[config.mk]
export PLATFORM = asap7
export DESIGN_NAME = trace_drain_arbiter
export DESIGN_NICKNAME = d
export VERILOG_FILES = /design/src/rtl/trace_drain_arbiter.sv
export SDC_FILE = /design/constraint.sdc
export NUM_CORES = 1
export LEC_CHECK = 0
export ABC_CLOCK_PERIOD_IN_PS = 960
export BUFFER_PORTS_ARGS = -buffer_cell BUFx4_ASAP7_75t_R
export CORE_MARGIN = 0.75
export CORE_UTILIZATION = 52
export CORNER = TC
export CTS_CLUSTER_SIZE = 25
export DETAILED_ROUTE_END_ITERATION = 12
export HOLD_SLACK_MARGIN = 6.0
export PLACE_DENSITY_LB_ADDON = 0.12
export SYNTH_ARGS = -nofsm -noshare
export SYNTH_HDL_FRONTEND = slang
export SYNTH_SLANG_ARGS = --single-unit
[constraint.sdc]
# times in ps, capacitances in fF
create_clock -name clk -period 960 [get_ports clk]
set_input_delay 240 -clock clk [delete_from_list [all_inputs] [get_ports clk]]
set_output_delay 240 -clock clk [all_outputs]
set_load 1 [all_outputs]
[src/rtl/trace_drain_arbiter.sv]
// Round-robin drain of NUM_SOURCES trace buffers into one valid/ready consumer.
// One request outstanding at a time; the record is captured REQ_LATENCY cycles after the request.
package trace_pkg;
  typedef struct packed {
    logic [31:0] time_start;
    logic [31:0] time_end;
    logic [15:0] event_id;
  } trace_data_t;

  typedef struct packed {
    logic [3:0]  core_id;
    logic [3:0]  flags;
    trace_data_t if_data;
  } trace_output;
endpackage

module trace_drain_arbiter #(
  parameter  int NUM_SOURCES = 4,
  parameter  int REQ_LATENCY = 1,
  parameter  int COUNT_WIDTH = 16,
  localparam int SRC_W       = $clog2(NUM_SOURCES)
) (
  input  logic                                      clk,
  input  logic                                      rst,
  input  logic [NUM_SOURCES-1:0]                    src_data_present,
  output logic [NUM_SOURCES-1:0]                    src_data_request,
  input  trace_pkg::trace_output [NUM_SOURCES-1:0]  src_trace_element,
  output logic                                      out_valid,
  input  logic                                      out_ready,
  output trace_pkg::trace_output                    out_trace,
  output logic [SRC_W-1:0]                          out_source,
  output logic [COUNT_WIDTH-1:0]                    drained_count,
  output logic                                      busy
);

  localparam int LAT_W = $clog2(REQ_LATENCY + 1);

  typedef enum logic [1:0] {
    IDLE    = 2'd0,
    REQUEST = 2'd1,
    WAIT    = 2'd2,
    OUTPUT  = 2'd3
  } state_t;

  state_t                  r_state;
  state_t                  w_next_state;
  logic [SRC_W-1:0]        r_grant;
  logic [SRC_W-1:0]        r_rr_ptr;
  logic [LAT_W-1:0]        r_lat_cnt;
  trace_pkg::trace_output  r_out_trace;
  logic [SRC_W-1:0]        r_out_source;
  logic [COUNT_WIDTH-1:0]  r_count;

  logic [2*NUM_SOURCES-1:0] w_dbl;
  logic [NUM_SOURCES-1:0]   w_rot;
  logic [SRC_W-1:0]         w_off;
  logic [SRC_W:0]           w_sum;
  logic [SRC_W-1:0]         w_pick;
  logic [SRC_W-1:0]         w_next_ptr;
  logic                     w_any;

  // Rotate the present flags so bit 0 is the rr_ptr source; the lowest set bit is the winner.
  assign w_dbl = {src_data_present, src_data_present} >> r_rr_ptr;
  assign w_rot = w_dbl[NUM_SOURCES-1:0];
  assign w_any = |src_data_present;

  always_comb begin
    w_off = '0;
    for (int i = NUM_SOURCES - 1; i >= 0; i--) begin
      if (w_rot[i]) begin
        w_off = SRC_W'(i);
      end
    end
  end

  always_comb begin
    w_sum = {1'b0, r_rr_ptr} + {1'b0, w_off};
    if (w_sum >= (SRC_W+1)'(NUM_SOURCES)) begin
      w_sum = w_sum - (SRC_W+1)'(NUM_SOURCES);
    end
    w_pick = w_sum[SRC_W-1:0];
  end

  assign w_next_ptr = (r_grant == SRC_W'(NUM_SOURCES - 1)) ? '0 : r_grant + SRC_W'(1);

  always_ff @(posedge clk) begin
    if (rst) begin
      r_state <= IDLE;
    end else begin
      r_state <= w_next_state;
    end
  end

  always_comb begin
    w_next_state = r_state;
    case (r_state)
      IDLE:    if (w_any) w_next_state = REQUEST;
      REQUEST: w_next_state = WAIT;
      WAIT:    if (r_lat_cnt == LAT_W'(1)) w_next_state = OUTPUT;
      OUTPUT:  if (out_ready) w_next_state = IDLE;
      default: w_next_state = IDLE;
    endcase
  end

  // The grant is frozen at arbitration; the request goes out even if that source has since emptied.
  always_ff @(posedge clk) begin
    if (rst) begin
      r_grant      <= '0;
      r_rr_ptr     <= '0;
      r_lat_cnt    <= '0;
      r_out_trace  <= '0;
      r_out_source <= '0;
      r_count      <= '0;
    end else begin
      case (r_state)
        IDLE: begin
          if (w_any) r_grant <= w_pick;
        end
        REQUEST: begin
          r_lat_cnt <= LAT_W'(REQ_LATENCY);
        end
        WAIT: begin
          r_lat_cnt <= r_lat_cnt - LAT_W'(1);
          if (r_lat_cnt == LAT_W'(1)) begin
            r_out_trace  <= src_trace_element[r_grant];
            r_out_source <= r_grant;
          end
        end
        OUTPUT: begin
          if (out_ready) begin
            if (r_count != '1) r_count <= r_count + COUNT_WIDTH'(1);
            r_rr_ptr <= w_next_ptr;
          end
        end
        default: ;
      endcase
    end
  end

  assign src_data_request = (r_state == REQUEST) ? (NUM_SOURCES'(1) << r_grant) : '0;
  assign out_valid        = (r_state == OUTPUT);
  assign busy             = (r_state != IDLE);
  assign out_trace        = r_out_trace;
  assign out_source       = r_out_source;
  assign drained_count    = r_count;

endmodule

Word level (Yosys, flattened, before mapping)
Index checks and enable logic that the tools add are counted.
{ "totals": {"output_inout_bits": 112, "reg_bits": 113, "mem_bits_ro": 0, "input_bits": 359, "latch_bits": 0, "ram_bits": 0, "memories": 0} }
{ "classes": {"eq_ne": 8, "div": 0, "n_addsub": 5, "n_bitwise": 0, "reduce_logical": 9, "order_cmp": 2, "multipliers": 0, "muxes": 14, "shift": 2} }
{ "op_table": {"columns": ["operator", "count"], "rows": [
  ["$bmux 88 s2", 1],
  ["$mux 88", 1],
  ["$mux 2", 9],
  ["$add 16x1->16 const B", 1],
  ["$ne 16x16->1 const B", 1],
  ["$pmux 2 s4", 1],
  ["$shr 8x2->4", 1],
  ["$eq 2x2->1 const B", 3],
  ["$reduce_and 2->1", 3],
  ["$reduce_and 3->1", 2],
  ["$mux 4", 1],
  ["$ne 2x2->1 const B", 2],
  ["$reduce_bool 2->1", 2],
  ["$reduce_or 4->1", 1],
  ["$shl 1x2->4 const A", 1],
  ["$add 2x2->3", 1],
  ["$ge 3x3->1 const B", 1],
  ["$lt 2x3->1 const B", 1],
  ["$add 2x1->2 const B", 1],
  ["$eq 2x1->1 const B", 1],
  ["$logic_not 2->1", 1],
  ["$ne 2x1->1 const B", 1],
  ["$pmux 1 s2", 1],
  ["$sub 2x1->2 const B", 1],
  ["$sub 1x1->1 const B", 1]
]} }

Depth between registers and ports, before layout
Gate-level depths: netlist (run 1).
{ "logic_depth": {"word_depth": 8, "depth_mapped": 8, "depth_no_buf": 7} }

Worst setup path before layout (run 1)
OpenSTA, ideal clock, no wires.
{ "synth_timing": {"path_kind": "input -> register", "start": "input out_ready", "end": "register r_count[14] (netlist: drained_count[14])", "required_ps": 939.9, "n_path_buf": 0, "path_slack_ps": 506.5, "arrival_time_ps": 433.4, "cell_stages": 6, "path_cell_list": "INVx1 -> OR5x1 -> OR4x2 -> OR4x1 -> NAND2x1 -> OA211x2"} }
{ "synth_between": {"elab_chain_cells": 1} }
{ "synth_rtl": {"columns": ["item", "line_no", "rtl"], "rows": [
  ["start, declared", "29", "input logic out_ready,"],
  ["$reduce_and 3->1 (no source line)", null, null],
  ["end signal, assigned", "131", "if (r_count != '1) r_count <= r_count + COUNT_WIDTH'(1);"],
  ["end, declared", "52", "logic [COUNT_WIDTH-1:0] r_count;"]
]} }
No other way between the ends.
A chain may end at the register's enable or synchronous reset.

Final worst setup path (run 1)
{ "layout_timing": {"start": "register r_grant[1]", "end": "output src_data_request[2]"} }
{ "layout_between": {"elab_chain_cells": 2} }
{ "layout_rtl": {"columns": ["item", "line_no", "rtl"], "rows": [
  ["start, declared", "47", "logic [SRC_W-1:0] r_grant;"],
  ["start signal, assigned", "117", "if (w_any) r_grant <= w_pick;"],
  ["$shl 1x2->4", "140", "assign src_data_request = (r_state == REQUEST) ? (NUM_SOURCES'(1) << r_grant) : '0;"],
  ["$mux 4", "140", null],
  ["end, declared", "26", "output logic [NUM_SOURCES-1:0] src_data_request,"]
]} }
No other way between the ends.

==> flow_summary.yaml, run 1 <==
status:
  status: "finished, final reports clean"
synthesis:
  synth.ff_latch_count: 113
  synth_flop_cell: "DFFHQNx1"
  yosysUniqueCellTypes: 26
  postSynth.asyncResetShare_pct: 0
  synthesis.nets: 1498
  syn-cell-area_um2: 120
  register_area_share_after_synthesis_pct: 27.4
  yosys_warnings: 1
  synth.avg_cell_area_um2: 0.106
  postSynthCellCount: 1139
final_layout:
  drive_gt1_share_pct: 52.2
  seqCellArea_um2: 33.0
  layout_stage_area_growth_over_the_synthesis_result_pct: 43.0
  layout_common_cells: "BUFx4 (471), INVx1 (294), OA211x2 (272), NAND2x1 (190), DFFHQNx1 (111)"
  multiInputGateArea_um2: 67.3
  layout.nets: 1901
  instances_no_fill: 1667
  n_antenna_cell: 0
  layout.cells.most_common: "BUFx4"
  fillCellCount: 1300
  post-route-cell-area_um2: 172
clocking:
  cts.sink_count: 113
  post_cts_hold_buffer_count: 0
  cts_setup_buffers: 0
  tritoncts.num_buffers: 17
  cts_repair_resize_count: 0
  clockBufferDepth: 2
  clock_tree_from_tritoncts: "done"
  htree_levels: 4
  clock-root-buffer: "BUFx4"
  worstSkewPairLatency_ps: 84
  clk_pin_slew_ps: 16
routing:
  routedLengthm2_um: 1080
  wire_per_inst_um: 2.10
  initialDrtViolationCount: 329
  drtPass1Iterations: 4
  dr_wl_m4_um: 607
  route.vias.total: 11490
  routed_wl_um: 3500
  dr_wl_m3_um: 1480
  remaining_drc_errors: 0
  residual_antenna_violating_net_count_after_detailed_routing: 0
  vias_per_cell: 6.89
timing:
  tightestPinTransition_ps: 255
  clock_skew_after_layout_ps: 5.10
  min_period_over_period_pct: 74.7
  clock.fmax_mhz: 1390
  min_period_ps: 717
  timing.max_slew.rel_slack_pct: 20.3
  final_max_slew_viol_count: 0
  rsz0062_at_grt: "no"
  hold_viol_final: 0
  final-setup-viol-count: 0
  tns_ps: 0
floorplan:
  die_area_um2: 279
  floorplan.rows: 56
  core_region_area_um2: 229
  io-pin-count: 471
  floorplan.initialDensity_pct: 52.5
  die_h_um: 16.7
  die_w_um: 16.7
setup_path:
  path_buf_inv: 2
  endpoint_kind: "primary output"
  delay_heaviest_family_cp: "buffers and inverters"
  r2r.worst_path.cells: 5
  rr_startpoint: "r_grant[0]"
  worst_path_largest_cell_delay_ps: 145
  crit_chain: "INVx2 > AND3x1 > BUFx4"
  critical_path_class: "register to primary output"
  cp.depth: 3
  reg2reg_to: "out_trace[58]"
  worst-endpoint-arrival_ps: 477
  crit_path_start: "r_grant[1]"
  worstPathMaxFanout: 77
  cpMaxStageDelayCell: "DFFHQNx3"
  reg2reg_setup_slack_ps: 448
  required_ps: 720
  crit_path_start_kind: "register"
  worstSetupEndpoint: "src_data_request[2]"
placement:
  numPortBuffers: 470
  place.gp.congestion: 0.589
  placedInstanceArea_um2: 165
  placedCellCount: 1635
  place.detailed.hpwl_um: 2680
power_and_ir_drop:
  vdd.ir_drop.worst_mv: 1.67
  p_per_area_nw_per_um2: 3190
  cellLeakagePower_uw: 0.174
grt:
  grt-ovfl-total: 0
  global_route_wire_length_before_repair_um: 5340
  grt_max_degree: 96
  global_route.usage.total_pct: 14.9
  first_global_vias: 10831
hold_path:
  min_path_type: "register to register"
run:
  timing.max_cap.violations: 0
## area by class of cell
cell class                      count  area share [%]
Tap cell                          112            1.90
Inverter                          297            7.57
Multi-Input combinational cell    636            39.1
Clock inverter                      9           0.627
Clock buffer                       23            3.29
Sequential cell                   113            19.2
Timing Repair Buffer              477            28.3
## state kept, by name, indices dropped and copies added, names as in the netlist
name / flops
r_rr_ptr: 2
r_state: 2
drained_count: 16
out_source: 2
r_grant: 2
out_trace: 88
r_lat_cnt: 1
## worst min-delay path by stage
stage,startpoint,end,cells past startpoint
after floorplan,drained_count[10],drained_count[10],2
after global placement,drained_count[10],drained_count[10],2
after detailed placement,drained_count[10],drained_count[10],2
after CTS,drained_count[10],drained_count[10],2
after global routing,drained_count[10],drained_count[10],2
final,drained_count[10],drained_count[10],2
## power by group
group | internal (uW) | switching, uW | leakage [uW]
sequential | 155 | 9.50 | 0.0251
clock | 132 | 71.1 | 0.00981
combinational | 105 | 77.6 | 0.139
total | 392 | 158 | 0.174
## tightest hold or removal path, stage by stage, from the launching register on
cell and delay [ps]:
DFFHQNx1 57, NAND2x1 11, AND3x1 15
## layer usage
| metal | up-vias | GRT usage [%] |
|---|---|---|
| M1 | 4556 | - |
| M6 | 0 | 0 |
| M4 | 310 | 9.23 |
| M2 | 5731 | 30.4 |
| M7 | - | 0 |
| M5 | 4 | 8.25 |
| M3 | 889 | 26.4 |
## through the flow
stage,hold WS [ps],util [%],worst slack (ps),power (uW)
finish,69.9,75.0,243,550
global route,74.3,75.0,221,564
CTS,70.3,75.0,257,550
detailed placement,69.6,72.1,347,350
global placement,69.9,72.1,341,349
floorplan,67.0,-,507,290
## cell usage after synthesis (2+ instances only)
cell type	count	share of area, %
OR3x1	11	0.80
OR4x1	5	0.42
BUFx2	89	5.4
AOI211x1	2	0.29
NAND2x1	190	14
OAI21x1	91	8.8
OA21x2	6	0.51
DFFHQNx1	113	27
NOR3x1	2	0.27
INVx1	296	11
OR4x2	2	0.19
BUFx6f	4	0.48
AND3x1	16	1.2
XNOR2x2	4	0.53
AO21x1	6	0.44
AND2x2	4	0.29
OR2x2	7	0.51
AND4x1	6	0.51
NOR2x1	7	0.51
OA211x2	272	26
## cell families after synthesis
kind of cell / after synthesis / share of synthesized area (%)
buffers and inverters: 390 / 16.7
AOI/OAI and AO/OA: 378 / 36.5
xor gates and xnor gates: 5 / 0.666
and+or+nand+nor: 253 / 18.8
DFF: 113 / 27.4
Note: power is estimated with default switching activity, not from simulation.
==> inputs of run 2 (changes only) <==
--- a/config.mk
+++ b/config.mk
@@ -5,10 +5,10 @@
 export SDC_FILE = /design/constraint.sdc
 export NUM_CORES = 1
 export LEC_CHECK = 0
-export ABC_CLOCK_PERIOD_IN_PS = 960
+export ABC_CLOCK_PERIOD_IN_PS = 610
 export BUFFER_PORTS_ARGS = -buffer_cell BUFx4_ASAP7_75t_R
 export CORE_MARGIN = 0.75
-export CORE_UTILIZATION = 52
+export CORE_UTILIZATION = 44
 export CORNER = TC
 export CTS_CLUSTER_SIZE = 25
 export DETAILED_ROUTE_END_ITERATION = 12
==> constraint.sdc (replaced) <==
# times in ps, capacitances in fF
create_clock -name clk -period 610 [get_ports clk]
set_input_delay 152.5 -clock clk [delete_from_list [all_inputs] [get_ports clk]]
set_output_delay 152.5 -clock clk [all_outputs]
set_load 1 [all_outputs]
==> run 2 against run 1 <==
Net effect: flip-flop and latch count stayed put; global-route usage down 2.6 points; largest cell class unchanged; count of clock-buffer cells in the layout decreased by 2; non-clock buffer count is 1 higher; clock power rose by 38%; setup slack got worse by 120 ps; total power is 52% higher; first-iteration DRC count shrank 6.7%; the flow now finishes with violations (slew limit); critical endpoint is now out_trace[22]; combinational power is 65% higher; sequential power increased by 52%; utilization fell by 12 points.
==> flow_summary.yaml, run 2 (synthesis results as in run 1) <==
status:
  status: "finished with violations"
  violated_checks: "slew limit"
grt:
  grt_max_degree: 179
  global_route.usage.total_pct: 12.4
  first_global_vias: 10553
  global_route_wire_length_before_repair_um: 5140
  grt-ovfl-total: 0
timing:
  min_period_over_period_pct: 80.4
  final-setup-viol-count: 0
  tns_ps: 0
  hold_viol_final: 0
  timing.max_slew.rel_slack_pct: -100
  clock_skew_after_layout_ps: 5.49
  tightestPinTransition_ps: 641
  clock.fmax_mhz: 2040
  final_max_slew_viol_count: 147
  layout_setup_ws_ps: 120
  rsz0062_at_grt: "no"
  min_period_ps: 490
floorplan:
  core_region_area_um2: 272
  die_area_um2: 325
  floorplan.initialDensity_pct: 44.2
  die_w_um: 18.0
  io-pin-count: 471
  floorplan.rows: 61
  die_h_um: 18.0
setup_path:
  r2r.worst_path.cells: 4
  worstPathMaxFanout: 178
  cpMaxStageDelayCell: "OA211x2"
  endpoint_kind: "register"
  crit_path_start: "r_state[1]"
  path_buf_inv: 2
  cp.depth: 4
  delay_heaviest_family_cp: "compound AO/OA/AOI/OAI gates"
  rr_startpoint: "r_state[1]"
  required_ps: 681
  critical_path_class: "register to register"
  worst_path_largest_cell_delay_ps: 129
  crit_path_start_kind: "register"
  worst-endpoint-arrival_ps: 561
  crit_chain: "INVx1 > AND3x1 > BUFx10 > OA211x2"
clocking:
  tritoncts.num_buffers: 17
  clk_pin_slew_ps: 16
  clock-root-buffer: "BUFx4"
  post_cts_hold_buffer_count: 0
  cts_setup_buffers: 0
  clock_tree_from_tritoncts: "done"
  clockBufferDepth: 2
  htree_levels: 4
  worstSkewPairLatency_ps: 83
  cts_repair_resize_count: 0
  cts.sink_count: 113
placement:
  pre_cts_slack_ps: 206
  place.gp.congestion: 0.571
  place.detailed.hpwl_um: 2570
  numPortBuffers: 470
final_layout:
  seqCellArea_um2: 33.0
  layout.nets: 1902
  multiInputGateArea_um2: 67.3
  drive_gt1_share_pct: 52.2
  fillCellCount: 1559
  layout_stage_area_growth_over_the_synthesis_result_pct: 43.0
  layout_common_cells: "BUFx4 (471), INVx1 (294), OA211x2 (272), NAND2x1 (190), DFFHQNx1 (111)"
  post-route-util_pct: 63.2
  layout.cells.most_common: "BUFx4"
  max_ffs_per_register: 88
  n_antenna_cell: 0
power_and_ir_drop:
  post-layout-total-power_uw: 835
  p_per_area_nw_per_um2: 4850
  cellLeakagePower_uw: 0.174
  vdd.ir_drop.worst_mv: 3.50
routing:
  remaining_drc_errors: 0
  vias_per_cell: 6.73
  residual_antenna_violating_net_count_after_detailed_routing: 0
  drtPass1Iterations: 4
  routed_wl_um: 3410
  initialDrtViolationCount: 307
  wire_per_inst_um: 2.03
  route.vias.total: 11296
hold_path:
  hold_path_depth: 2
  min_path_type: "register to register"
  hold_path.startpoint: "drained_count[10]"
run:
  timing.max_cap.violations: 0
## run 2: cell types whose count changed in the layout (fill, tap and decap cells not counted), sizes merged
cell / delta
CKINVDC: -1
BUF: -1
INV: +3
## run 2: through the flow
stage          hold slack, ps  instance area [um2]  cells
6_report                 71.0                  172   1678
3_5_place_dp             70.5                  166   1645
3_3_place_gp             69.6                  166   1645
4_1_cts                  70.7                  172   1677
5_1_grt                  73.4                  172   1678
2_1_floorplan            67.0                  120   1139
## run 2: where the power goes
group	internal (uW)	total [uW]	switching (uW)	leakage (uW)
logic	173	302	129	0.141
clock network	171	281	110	0.00841
registers	244	251	7.14	0.0251
## run 2: tightest hold or removal path, stage by stage (launching register included)
cell and delay (ps):
DFFHQNx1 58, NAND2x1 11, AND3x1 16
## run 2: routing by layer
metal  up-vias  track usage [%]  wire length, um
M7           -                0                0
M6           0                0                0
M5           0             7.84              397
M4         341             7.52              530
M3         813             21.3             1360
M2        5584             25.2             1120
M1        4558                -                -
## run 2: final timing paths
kind                  endpoint  slack (ps)
min          drained_count[10]          71
max reg2reg      out_trace[22]         120
min reg2reg  drained_count[10]          71
max              out_trace[22]         120
## run 2: area by class of cell
class / instances / area share, %
multi-input cells: 636 / 39.1
repair buffers: 478 / 28.7
flip-flops and latches: 113 / 19.2
inverters: 297 / 7.57
clock buffers: 21 / 2.70
well taps: 122 / 2.07
clock inverters: 11 / 0.627
